===== config.mk =====
export PLATFORM = ihp-sg13g2
export DESIGN_NAME = carregador_programa
export DESIGN_NICKNAME = d
export VERILOG_FILES = /design/src/rtl/carregador_programa.sv
export SDC_FILE = /design/constraint.sdc
export NUM_CORES = 1
export LEC_CHECK = 0
export BUFFER_PORTS_ARGS = -buffer_cell sg13g2_buf_4
export CAP_MARGIN = 20
export CORE_AREA = 18 18 199 202
export DETAILED_ROUTE_END_ITERATION = 8
export DIE_AREA = 0 0 217 220
export SKIP_CTS_REPAIR_TIMING = 1
export SLEW_MARGIN = 20
export SYNTH_ARGS = -nofsm -noshare
export SYNTH_HDL_FRONTEND = slang
export SYNTH_SLANG_ARGS = --single-unit

===== constraint.sdc =====
create_clock -name clk -period 4.05 [get_ports clk]
set_input_delay 0.81 -clock clk [delete_from_list [all_inputs] [get_ports clk]]
set_output_delay 0.81 -clock clk [all_outputs]
set_load 0.005 [all_outputs]

===== src/rtl/carregador_programa.sv =====
// Program loader: receives a length-prefixed, XOR-checksummed byte stream and
// writes little-endian 32-bit words into instruction memory, holding the CPU until it verifies.
module carregador_programa #(
    parameter int unsigned DEPTH     = 256,
    parameter logic [31:0] BASE_ADDR = 32'h0000_0000
) (
    input  logic        clk,
    input  logic        reset,
    input  logic        start,
    input  logic [7:0]  rx_data,
    input  logic        rx_valid,
    output logic        rx_ready,
    output logic        mem_we,
    output logic [31:0] mem_addr,
    output logic [31:0] mem_wdata,
    output logic        cpu_hold,
    output logic        done,
    output logic        error
);

    typedef enum logic [2:0] {
        S_IDLE,
        S_LEN_LO,
        S_LEN_HI,
        S_DATA,
        S_CHECK,
        S_DONE,
        S_ERROR
    } state_t;

    state_t      state;
    state_t      state_nxt;
    logic        load_start;

    logic [7:0]  len_lo;
    logic [15:0] len;
    logic [1:0]  byte_cnt;
    logic [15:0] word_idx;
    logic [7:0]  csum;
    logic [23:0] word_sr;

    logic [16:0] len_full;
    logic        last_word;

    assign len_full  = {1'b0, rx_data, len_lo};
    assign last_word = (word_idx + 16'd1) == len;

    always_ff @(posedge clk or posedge reset) begin
        if (reset) begin
            state <= S_IDLE;
        end else begin
            state <= state_nxt;
        end
    end

    always_comb begin
        state_nxt  = state;
        rx_ready   = 1'b0;
        done       = 1'b0;
        error      = 1'b0;
        cpu_hold   = 1'b1;
        load_start = 1'b0;
        case (state)
            S_IDLE: begin
                if (start) begin
                    state_nxt  = S_LEN_LO;
                    load_start = 1'b1;
                end
            end
            S_LEN_LO: begin
                rx_ready = 1'b1;
                if (rx_valid) state_nxt = S_LEN_HI;
            end
            S_LEN_HI: begin
                rx_ready = 1'b1;
                if (rx_valid) begin
                    if (len_full > 17'(DEPTH)) state_nxt = S_ERROR;
                    else if (len_full == '0)   state_nxt = S_CHECK;
                    else                       state_nxt = S_DATA;
                end
            end
            S_DATA: begin
                rx_ready = 1'b1;
                if (rx_valid && byte_cnt == 2'd3 && last_word) state_nxt = S_CHECK;
            end
            S_CHECK: begin
                rx_ready = 1'b1;
                if (rx_valid) state_nxt = (rx_data == csum) ? S_DONE : S_ERROR;
            end
            S_DONE: begin
                done     = 1'b1;
                cpu_hold = 1'b0;
                if (start) begin
                    state_nxt  = S_LEN_LO;
                    load_start = 1'b1;
                end
            end
            S_ERROR: begin
                error = 1'b1;
                if (start) begin
                    state_nxt  = S_LEN_LO;
                    load_start = 1'b1;
                end
            end
            default: state_nxt = S_IDLE;
        endcase
    end

    // Bytes shift in from the top so the first byte lands in bits [7:0] once the word is complete.
    always_ff @(posedge clk or posedge reset) begin
        if (reset) begin
            len_lo    <= '0;
            len       <= '0;
            byte_cnt  <= '0;
            word_idx  <= '0;
            csum      <= '0;
            word_sr   <= '0;
            mem_we    <= 1'b0;
            mem_addr  <= BASE_ADDR;
            mem_wdata <= '0;
        end else begin
            mem_we <= 1'b0;
            if (load_start) begin
                len_lo   <= '0;
                len      <= '0;
                byte_cnt <= '0;
                word_idx <= '0;
                csum     <= '0;
            end
            case (state)
                S_LEN_LO: begin
                    if (rx_valid) len_lo <= rx_data;
                end
                S_LEN_HI: begin
                    if (rx_valid) len <= {rx_data, len_lo};
                end
                S_DATA: begin
                    if (rx_valid) begin
                        word_sr  <= {rx_data, word_sr[23:8]};
                        csum     <= csum ^ rx_data;
                        byte_cnt <= byte_cnt + 2'd1;
                        if (byte_cnt == 2'd3) begin
                            mem_we    <= 1'b1;
                            mem_wdata <= {rx_data, word_sr};
                            mem_addr  <= BASE_ADDR + {14'd0, word_idx, 2'b00};
                            word_idx  <= word_idx + 16'd1;
                        end
                    end
                end
                default: ;
            endcase
        end
    end

endmodule


==> results.json, run 1 <==
{
  "critPathCaptureType": "register",
  "crit_path_cells": "buf_4, and3_1, nand2_1, inv_2, buf_1, buf_1, buf_1, buf_1, mux2_1",
  "finalWirelength_um": 20120,
  "worstPathRequired_ns": 4.30,
  "total_power_mw": 4.796,
  "drt-vias-per-instance": 6.101,
  "drv_cap": 0,
  "critPathMaxStageDelay_ns": 0.25,
  "post_synth_instance_area_mm2": 0.01121,
  "pd_cells_mw_per_mm2": 354.3,
  "max_slew.worst_pin.slew_ns": 0.4103,
  "route.antenna.remaining_nets": 0,
  "drv_fanout": 1,
  "layout_area_overhead_pct": 20.69,
  "rsz0062_at_grt": "no",
  "cts_inserted_buffers": 49,
  "num-nets-final": 764,
  "grt_total_ovfl": 0,
  "main_synth_ff_type": "sg13g2_dfrbpq_1",
  "cts.htree.levels": 5,
  "number_of_warnings_printed_during_yosys_synthesis": 1,
  "worst_path_clk_slew_ns": 0.02,
  "cts.sinks": 126,
  "cts_tree": "done",
  "worstHoldPathType": "register to register",
  "setup_viol": 0,
  "chipHeight_um": 220,
  "fp.dieArea_mm2": 0.04774,
  "critPathBufInv": 6,
  "clock-root-buffer": "sg13g2_buf_8",
  "routed_wirelength_normalized_by_instance_count_um": 26.75,
  "crit_path_top_delay_cell": "sg13g2_buf_1",
  "route.vias.total": 4588,
  "setup_skew_ns": 0.009651,
  "result_of_the_run": "complete, but fails checks",
  "buffer_ports.inserted": 64,
  "critical_path.top_delay_family": "buffers and inverters",
  "critPathMaxFanout": 8,
  "mostFrequentLayoutCells": "sg13g2_dfrbpq_1, sg13g2_o21ai_1, sg13g2_nand2_1",
  "hpwl_um": 15040,
  "gp_congestion": 0.5058,
  "number_of_antenna_violations_at_the_first_check_in_global_routing": 0,
  "max_freq_mhz": 478.5,
  "global_route_wire_length_before_repair_um": 32080,
  "path_common_cell": "sg13g2_buf_1",
  "failing_checks": "fanout limit",
  "fill_cells": 1931,
  "global_route.usage.total_pct": 5.792,
  "proportion_of_layout_cells_with_a_drive_suffix_above_1_pct": 15.82,
  "core_area_mm2": 0.03275,
  "final_cells": 752,
  "synth.ff_latch_count": 126,
  "largest_net_degree_at_the_start_of_global_routing": 17,
  "synth_area_per_cell_um2": 17.77,
  "layout_commonest_cell": "sg13g2_dfrbpq_1",
  "post-route-period-util_pct": 51.60,
  "detailedRoute.firstIterationViolations": 175,
  "setup.worst_path.class": "input pin to register",
  "fin_crit_ns": 2.090,
  "antennaDiodeCount": 0,
  "start_util_pct": 34.25,
  "fp-row-count": 48,
  "floorplan.die.width_um": 217,
  "fin_setup_tns_ns": 0,
  "worstSetupStartpointType": "input pin",
  "final-max-slew-violation-count": 0,
  "r2r_setup_slack_ns": 2.01,
  "worst_path_arrival_ns": 2.34,
  "netlist-cell-type-count": 35,
  "grt_pass1_vias": 4838,
  "post_synth_main_area_contributors": "sg13g2_dfrbpq_1, sg13g2_o21ai_1, sg13g2_mux2_1",
  "io-pin-count": 81,
  "timing.slew.headroom_pct": 83.64,
  "netlist_instances": 631,
  "ir_worst_vdd_mv": 16.63,
  "number_of_well_taps": 0,
  "placed_cells_incl_taps": 701,
  "synth_largest_area_cell": "sg13g2_dfrbpq_1",
  "yosysTopAreaCellShare_pct": 55.04,
  "hold_viol_final": 0,
  "worst_skew_pair.late_latency_ns": 0.37,
  "synth.yosys.seq_area_share_pct": 55.04,
  "clockBufferDepth": 3,
  "total_leakage_power_nw": 1304,
  "drt_first_pass_iters": 4,
  "drc_errors": 0
}
flip-flops by register name, summed over array words and instances, names as in the netlist:
register and count:
word_idx 16, csum 8, byte_cnt 2, word_sr 24, mem_addr 16, len_lo 8, state 3, mem_wdata 32
mem_we 1, len 16
metrics by stage:
step	setup WS (ns)	hold WS, ns	instance area (µm²)	utilization [%]
global route	1.843	0.2970	13540	41.33
finish	1.960	0.2827	13540	41.33
global placement	1.608	0.2744	12020	36.71
detailed placement	1.556	0.2784	12020	36.71
floorplan	0.8765	0.2702	11320	-
CTS	1.933	0.2844	13540	41.33
cell families (layout without fill, tap and decap cells):
kind of cell    Yosys count  in the layout  synth area share [%]
other cells               1             16               0.06471
xor+xnor                 20             20                 2.589
mux                      45             45                 7.280
compound gates          126            126                 10.66
flops                   126            126                 55.04
simple gates            218            218                 17.13
buf+inv                  95            201                 7.232
final timing paths:
path / start / endpoint / depth (start not counted)
min: mem_addr[13] / mem_addr[13] / 2
min in group asynchronous: reset / mem_wdata[6] / 2
max reg2reg: state[0] / mem_wdata[13] / 10
max in group asynchronous: reset / word_sr[18] / 6
max: rx_valid / mem_wdata[13] / 9
min reg2reg: mem_addr[13] / mem_addr[13] / 2
layer usage:
layer | global-route usage, % | part of all wire, % | vias up | wire length, µm
Metal3 | 9.746 | 48 | 41 | 9701
Metal5 | 0 | 0 | - | 0
Metal1 | - | - | 2460 | -
Metal4 | 0.01867 | 0.97 | 0 | 195
Metal2 | 13.87 | 51 | 2087 | 10220
report_power, final:
part | switching, mW | total (mW) | internal, mW
Sequential | 0.155 | 2.36 | 2.20
Combinational | 0.412 | 0.810 | 0.397
Clock | 0.458 | 1.63 | 1.17
cell type report:
type,instances,area [µm²],area share (%)
Sequential cell,126,6173,45.60
Clock buffer,49,1504,11.11
Multi-Input combinational cell,409,4224,31.21
Clock inverter,2,10.89,0.08043
Tie cell,16,116.1,0.8579
Timing Repair Buffer,124,1364,10.08
Inverter,26,143.3,1.059
Yosys cell counts (4+ instances only):
cell type / n
sg13g2_dfrbpq_1: 126
sg13g2_nor2_1: 31
sg13g2_xnor2_1: 13
sg13g2_or4_1: 7
sg13g2_a21oi_1: 16
sg13g2_nor2b_1: 9
sg13g2_and4_1: 4
sg13g2_buf_1: 46
sg13g2_mux2_1: 45
sg13g2_nand3_1: 22
sg13g2_a21o_1: 11
sg13g2_and2_1: 4
sg13g2_buf_8: 5
sg13g2_nand2_1: 86
sg13g2_buf_2: 14
sg13g2_nor3_1: 16
sg13g2_o21ai_1: 96
sg13g2_nand2b_1: 7
sg13g2_and3_1: 4
sg13g2_nand4_1: 13
sg13g2_nand3b_1: 4
sg13g2_xor2_1: 7
sg13g2_inv_1: 25
worst min-delay path: stages, from the launching register on:
cell and delay [ns]:
sg13g2_dfrbpq_1 0.17, sg13g2_nand2_1 0.04, sg13g2_o21ai_1 0.04
No activity file was read; power rests on OpenSTA's default activity.
==> run 2: changes to the inputs <==
- ABC_AREA: unset -> 1
- CORE_AREA: 18 18 199 202 -> 18 18 192 195
- DIE_AREA: 0 0 217 220 -> 0 0 210 213
- clock period: 4.05 -> 1.8 ns (I/O delays scaled with it)
==> results.json, run 2 <==
{
  "proportion_of_layout_cells_with_a_drive_suffix_above_1_pct": 20.15,
  "io-pin-count": 81,
  "drv_fanout": 1,
  "floorplan.die.width_um": 210,
  "area.sequential_mm2": 0.006176,
  "antennaDiodeCount": 0,
  "pd_cells_mw_per_mm2": 726.8,
  "chipHeight_um": 213,
  "total_leakage_power_nw": 1149,
  "synth.yosys.seq_area_share_pct": 59.39,
  "core_area_mm2": 0.03021,
  "max_freq_mhz": 555.5,
  "route.vias.total": 4525,
  "worst_path_clk_slew_ns": 0.02,
  "synth.ff_latch_count": 126,
  "post-route-period-util_pct": 100.0,
  "dpl_cell_area_mm2": 0.01177,
  "total_power_mw": 9.754,
  "main_synth_ff_type": "sg13g2_dfrbpq_1",
  "layout_commonest_cell": "sg13g2_dfrbpq_1",
  "holdPathStages": 4,
  "netlist_instances": 631,
  "grt_pass1_vias": 4822,
  "ir_worst_vdd_mv": 17.10,
  "result_of_the_run": "complete, but fails checks",
  "route.antenna.remaining_nets": 0,
  "critPathMaxFanout": 4,
  "top_register": "mem_wdata",
  "synthMostInstantiatedCell": "sg13g2_dfrbpq_1",
  "post_synth_main_area_contributors": "sg13g2_dfrbpq_1, sg13g2_nand2_1, sg13g2_o21ai_1",
  "worstSetupStartpointType": "register",
  "layout_area_overhead_pct": 29.14,
  "fill_cells": 1785,
  "number_of_well_taps": 0,
  "number_of_antenna_violations_at_the_first_check_in_global_routing": 0,
  "finalWirelength_um": 19180,
  "worstPathRequired_ns": 2.04,
  "grt-busiest-layer": "Metal2",
  "setup.worst_path.class": "register to register",
  "rsz0062_at_grt": "yes",
  "number_of_warnings_printed_during_yosys_synthesis": 1,
  "buffer_ports.inserted": 64,
  "routed_wirelength_normalized_by_instance_count_um": 23.86,
  "largest_register_ff_count": 32,
  "clock-root-buffer": "sg13g2_buf_8",
  "synth_common_cells": "sg13g2_dfrbpq_1, sg13g2_nand2_1, sg13g2_inv_1",
  "timing.slew.headroom_pct": 89.97,
  "global_route_wire_length_before_repair_um": 30220,
  "max_slew.worst_pin.slew_ns": 0.2516,
  "setup_viol": 1,
  "synth_largest_area_cell": "sg13g2_dfrbpq_1",
  "synth_area_per_cell_um2": 16.47,
  "fp.dieArea_mm2": 0.04473,
  "multi_input_comb_area_mm2": 0.003471,
  "drc_errors": 0,
  "post_synth_instance_area_mm2": 0.01039,
  "drv_cap": 0,
  "setup_skew_ns": 0.01585,
  "global_route.usage.total_pct": 5.821,
  "clockBufferDepth": 3,
  "worst_skew_pair.late_latency_ns": 0.37,
  "grt_total_ovfl": 0,
  "failing_checks": "fanout limit, setup timing",
  "final-max-slew-violation-count": 0,
  "worst-r2r-cell-count": 17,
  "grtUsagemetal2_pct": 14.47,
  "cts_inserted_buffers": 49,
  "netlist-cell-type-count": 23,
  "gp_congestion": 0.4874,
  "worst_path_arrival_ns": 2.04,
  "cts_tree": "done",
  "mostFrequentLayoutCells": "sg13g2_dfrbpq_1, sg13g2_nand2_1, sg13g2_inv_1",
  "metal4_usage_pct": 0,
  "yosysTopAreaCellShare_pct": 59.39,
  "critPathCaptureType": "register",
  "largest_registers_ranked_by_flip_flop_count": "mem_wdata (32), word_sr (24)",
  "worstHoldPathType": "input pin to register",
  "final_critical_path_setup_slack_ns": -0.00002442,
  "detailedRoute.firstIterationViolations": 175,
  "fp-row-count": 46,
  "num-nets-final": 816,
  "fin_crit_ns": 1.800,
  "grt.metal3_usage_pct": 9.409,
  "hold_viol_final": 0,
  "cts.sinks": 126,
  "start_util_pct": 34.40,
  "drt_first_pass_iters": 4,
  "largest_net_degree_at_the_start_of_global_routing": 17,
  "hpwl_um": 14440,
  "drt-vias-per-instance": 5.628,
  "finalInstanceArea_mm2": 0.01342,
  "cts.htree.levels": 5
}
[run 2: cell count changes after synthesis, moves of 14 or more]
cell / delta
sg13g2_mux2_1: -37
sg13g2_a21oi_1: +25
sg13g2_nand3_1: +29
sg13g2_buf_2: -14
sg13g2_inv_1: +54
sg13g2_nor2_1: +25
sg13g2_o21ai_1: -22
[run 2: stage by stage]
step / worst slack (ns) / std cells / util (%) / hold slack, ns / TNS, ns
after CTS: -0.003986 / 799 / 43.96 / 0.2210 / -0.007127
after global routing: -0.2327 / 804 / 44.42 / 0.2068 / -0.6658
after floorplan: 0.09854 / 646 / - / 0.2679 / 0
after global placement: -0.01237 / 747 / 38.92 / 0.2779 / -0.03581
after detailed placement: -0.02656 / 748 / 38.94 / 0.2814 / -0.05666
final: -0.00002442 / 804 / 44.42 / 0.2478 / -0.00002442
[run 2: final cells by class]
cell class                 instances  share of cell area [%]
clock buffer                      49                   11.21
multi-input combinational        380                   25.86
sequential                       126                   46.02
timing repair buffer             152                   12.73
tie                               16                  0.8652
clock inverter                     2                 0.08111
inverter                          79                   3.231
[run 2: layer usage]
| layer | vias up | wire [µm] |
|---|---|---|
| Metal4 | 0 | 219 |
| Metal2 | 2005 | 10450 |
| Metal3 | 48 | 8507 |
| Metal1 | 2472 | - |
| Metal5 | - | 0 |
[run 2: power breakdown]
| part | switching, mW | internal, mW | total (mW) |
|---|---|---|---|
| Sequential | 0.235 | 4.63 | 4.86 |
| Combinational | 0.697 | 0.535 | 1.23 |
| Clock | 1.03 | 2.63 | 3.66 |
| Total | 1.96 | 7.79 | 9.75 |
[run 2: path summary, 6_finish.rpt]
kind                       slack [ns]        start    endpoint
max in group asynchronous        0.97        reset      len[2]
min                              0.25   rx_data[5]     csum[5]
min reg2reg                      0.29   word_sr[0]  word_sr[0]
max reg2reg                  -0.00002  word_idx[2]    state[1]
max                          -0.00002  word_idx[2]    state[1]
min in group asynchronous        0.41        reset     len[12]
[run 2: critical path: stages, from the launching register on]
cell and delay [ns]:
sg13g2_dfrbpq_1 0.18, sg13g2_nand3_1 0.12, sg13g2_nor3_2 0.11, sg13g2_nand4_1 0.16
sg13g2_buf_2 0.14, sg13g2_inv_1 0.04, sg13g2_nand3_1 0.11, sg13g2_nand2_1 0.07
sg13g2_nand2_2 0.07, sg13g2_xnor2_1 0.11, sg13g2_nor2_2 0.06, sg13g2_nand3_1 0.09
sg13g2_nor2b_2 0.06, sg13g2_nand3_1 0.13, sg13g2_nand2_2 0.08, sg13g2_nand2_2 0.07
sg13g2_nand2_1 0.05, sg13g2_nand2_1 0.04
[run 2: logic make-up (layout without fill, tap and decap cells)]
group | Yosys count | after routing | synth area share, %
AOI/OAI and AO/OA | 119 | 119 | 10.49
xor gates and xnor gates | 20 | 20 | 2.793
buffers and inverters | 124 | 282 | 7.664
DFF | 126 | 126 | 59.39
muxes | 8 | 8 | 1.397
other | 1 | 16 | 0.06983
and+or+nand+nor | 233 | 233 | 18.19
==> run 3: changes to the inputs <==
- CAP_MARGIN: 20 -> unset
- PLACE_DENSITY: unset -> 0.66
==> results.json, run 3 (synthesis results as in run 2) <==
{
  "result_of_the_run": "complete, but fails checks",
  "failing_checks": "fanout limit, setup timing",
  "drt_first_pass_iters": 4,
  "io-pin-count": 81,
  "fin_crit_ns": 1.875,
  "drt-vias-per-instance": 5.641,
  "grt_pass1_vias": 4782,
  "global_route_wire_length_before_repair_um": 30150,
  "total_leakage_power_nw": 1144,
  "launch_point_of_the_worst_reg_to_reg_path": "word_idx[1]",
  "final-max-slew-violation-count": 0,
  "largest_net_degree_at_the_start_of_global_routing": 17,
  "hpwl_um": 14280,
  "num-nets-final": 818,
  "number_of_antenna_violations_at_the_first_check_in_global_routing": 0,
  "drc_errors": 0,
  "drv_fanout": 1,
  "crit_path_top_delay_cell": "sg13g2_dfrbpq_2",
  "buffer_ports.inserted": 64,
  "worst-r2r-cell-count": 17,
  "worst_r2r_endpoint": "state[2]",
  "post-route-period-util_pct": 104.2,
  "core_area_mm2": 0.03021,
  "dpl_cell_area_mm2": 0.01180,
  "max_slew.worst_pin.slew_ns": 0.2347,
  "detailedRoute.firstIterationViolations": 187,
  "postLayoutCoreUtil_pct": 44.40,
  "max_freq_mhz": 533.2,
  "cts.sinks": 126,
  "path_common_cell": "sg13g2_nand3_1",
  "worstPathRequired_ns": 2.04,
  "largest_registers_ranked_by_flip_flop_count": "mem_wdata (32), word_sr (24)",
  "cts_tree": "done",
  "clock-root-buffer": "sg13g2_buf_8",
  "worst_path_clk_slew_ns": 0.03,
  "clockBufferDepth": 3,
  "ir_worst_vdd_mv": 7.985,
  "hold_viol_final": 0,
  "pd_cells_mw_per_mm2": 723.6,
  "setup.worst_path.class": "register to register",
  "critPathMaxFanout": 4,
  "layout_commonest_cell": "sg13g2_dfrbpq_1",
  "holdPathStages": 4,
  "chipHeight_um": 213,
  "cts_inserted_buffers": 49,
  "route.antenna.remaining_nets": 0,
  "worstSetupStartpointType": "register",
  "final_critical_path_setup_slack_ns": -0.07537,
  "top_register": "mem_wdata",
  "worst_hold_path.endpoint": "csum[3]",
  "worst_skew_pair.late_latency_ns": 0.37,
  "proportion_of_layout_cells_with_a_drive_suffix_above_1_pct": 19.48,
  "worstHoldPathType": "input pin to register",
  "floorplan.die.width_um": 210,
  "rsz0062_at_grt": "yes",
  "setup_viol": 3,
  "route.vias.total": 4547,
  "start_util_pct": 34.40,
  "mostFrequentLayoutCells": "sg13g2_dfrbpq_1, sg13g2_nand2_1, sg13g2_inv_1",
  "total_power_mw": 9.707,
  "fill_cells": 1798,
  "critPathMaxStageDelay_ns": 0.19,
  "gp_congestion": 0.4945,
  "finalWirelength_um": 18860,
  "largest_register_ff_count": 32,
  "multi_input_comb_area_mm2": 0.003456,
  "dp_worst_setup_slack_ns": -0.1003,
  "finalInstanceArea_mm2": 0.01341,
  "cts.htree.levels": 5,
  "worst_path_arrival_ns": 2.12,
  "r2r_setup_slack_ns": -0.08,
  "setup_skew_ns": 0.007027,
  "layout_area_overhead_pct": 29.07,
  "drv_cap": 0,
  "grt_total_ovfl": 0,
  "routed_wirelength_normalized_by_instance_count_um": 23.40,
  "antennaDiodeCount": 0,
  "global_route.usage.total_pct": 5.828,
  "area.sequential_mm2": 0.006176,
  "timing.slew.headroom_pct": 90.64,
  "fp-row-count": 46,
  "hold_start": "rx_data[3]",
  "critPathCaptureType": "register",
  "fp.dieArea_mm2": 0.04473,
  "number_of_well_taps": 0,
  "crit_path_cells": "nand3_1, nor3_2, nand4_1, buf_2, inv_2, nand3_1, nand2_1, nand2_2, xnor2_1, nor2_1, nand3_1, nor2b_1, nand3_1, nand2_2, nand2_2, nand2_1, nand2_1"
}
## run 3: cell types whose count changed in the layout (fill, tap and decap cells not counted)
cell            previous run  this run
sg13g2_nor2_1             54        53
sg13g2_buf_4              69        68
sg13g2_nand2_1            84        88
sg13g2_nor2b_1             1         2
sg13g2_nor2b_2             1         0
sg13g2_nor2_2              2         3
sg13g2_buf_1              65        68
sg13g2_nand2_2            15        11
## run 3: final cells by class
class / count / area share, %
timing repair buffer: 154 / 12.80
multi-input combinational: 380 / 25.77
inverter: 79 / 3.233
clock buffer: 49 / 11.21
clock inverter: 2 / 0.08116
tie: 16 / 0.8657
sequential: 126 / 46.04
## run 3: how the worst max path moves through the flow
stage,from,end
2_1_floorplan,word_idx[1],state[1]
3_3_place_gp,rx_valid,state[2]
3_5_place_dp,word_idx[0],state[2]
4_1_cts,word_idx[0],state[2]
5_1_grt,word_idx[0],state[0]
6_report,word_idx[1],state[2]
## run 3: report_power, final
| part | internal, mW | switching, mW | total [mW] |
|---|---|---|---|
| clock network | 2.63 | 1.00 | 3.63 |
| logic | 0.524 | 0.693 | 1.22 |
| registers | 4.63 | 0.230 | 4.86 |
## run 3: metal layers
metal	routed length, µm	GRT usage, %	vias up
Metal1	-	-	2477
Metal2	10110	14.10	2044
Metal3	8644	9.714	26
Metal4	110	0	0
Metal5	0	0	-
## run 3: through the flow
stage / hold WS [ns] / cells / TNS, ns
final: 0.2590 / 806 / -0.2212
after global routing: 0.2570 / 806 / -0.7893
after CTS: 0.2418 / 805 / -0.3080
after detailed placement: 0.2822 / 754 / -0.2936
after global placement: 0.2780 / 754 / -0.1381
after floorplan: 0.2679 / 646 / 0
## run 3: critical path: cells and delay by family, from the launching register on
family / cells / cell delay [ns]
XOR/XNOR: 1 / 0.09
buffers and inverters: 2 / 0.17
flip-flops: 1 / 0.19
AND/OR/NAND/NOR: 14 / 1.30
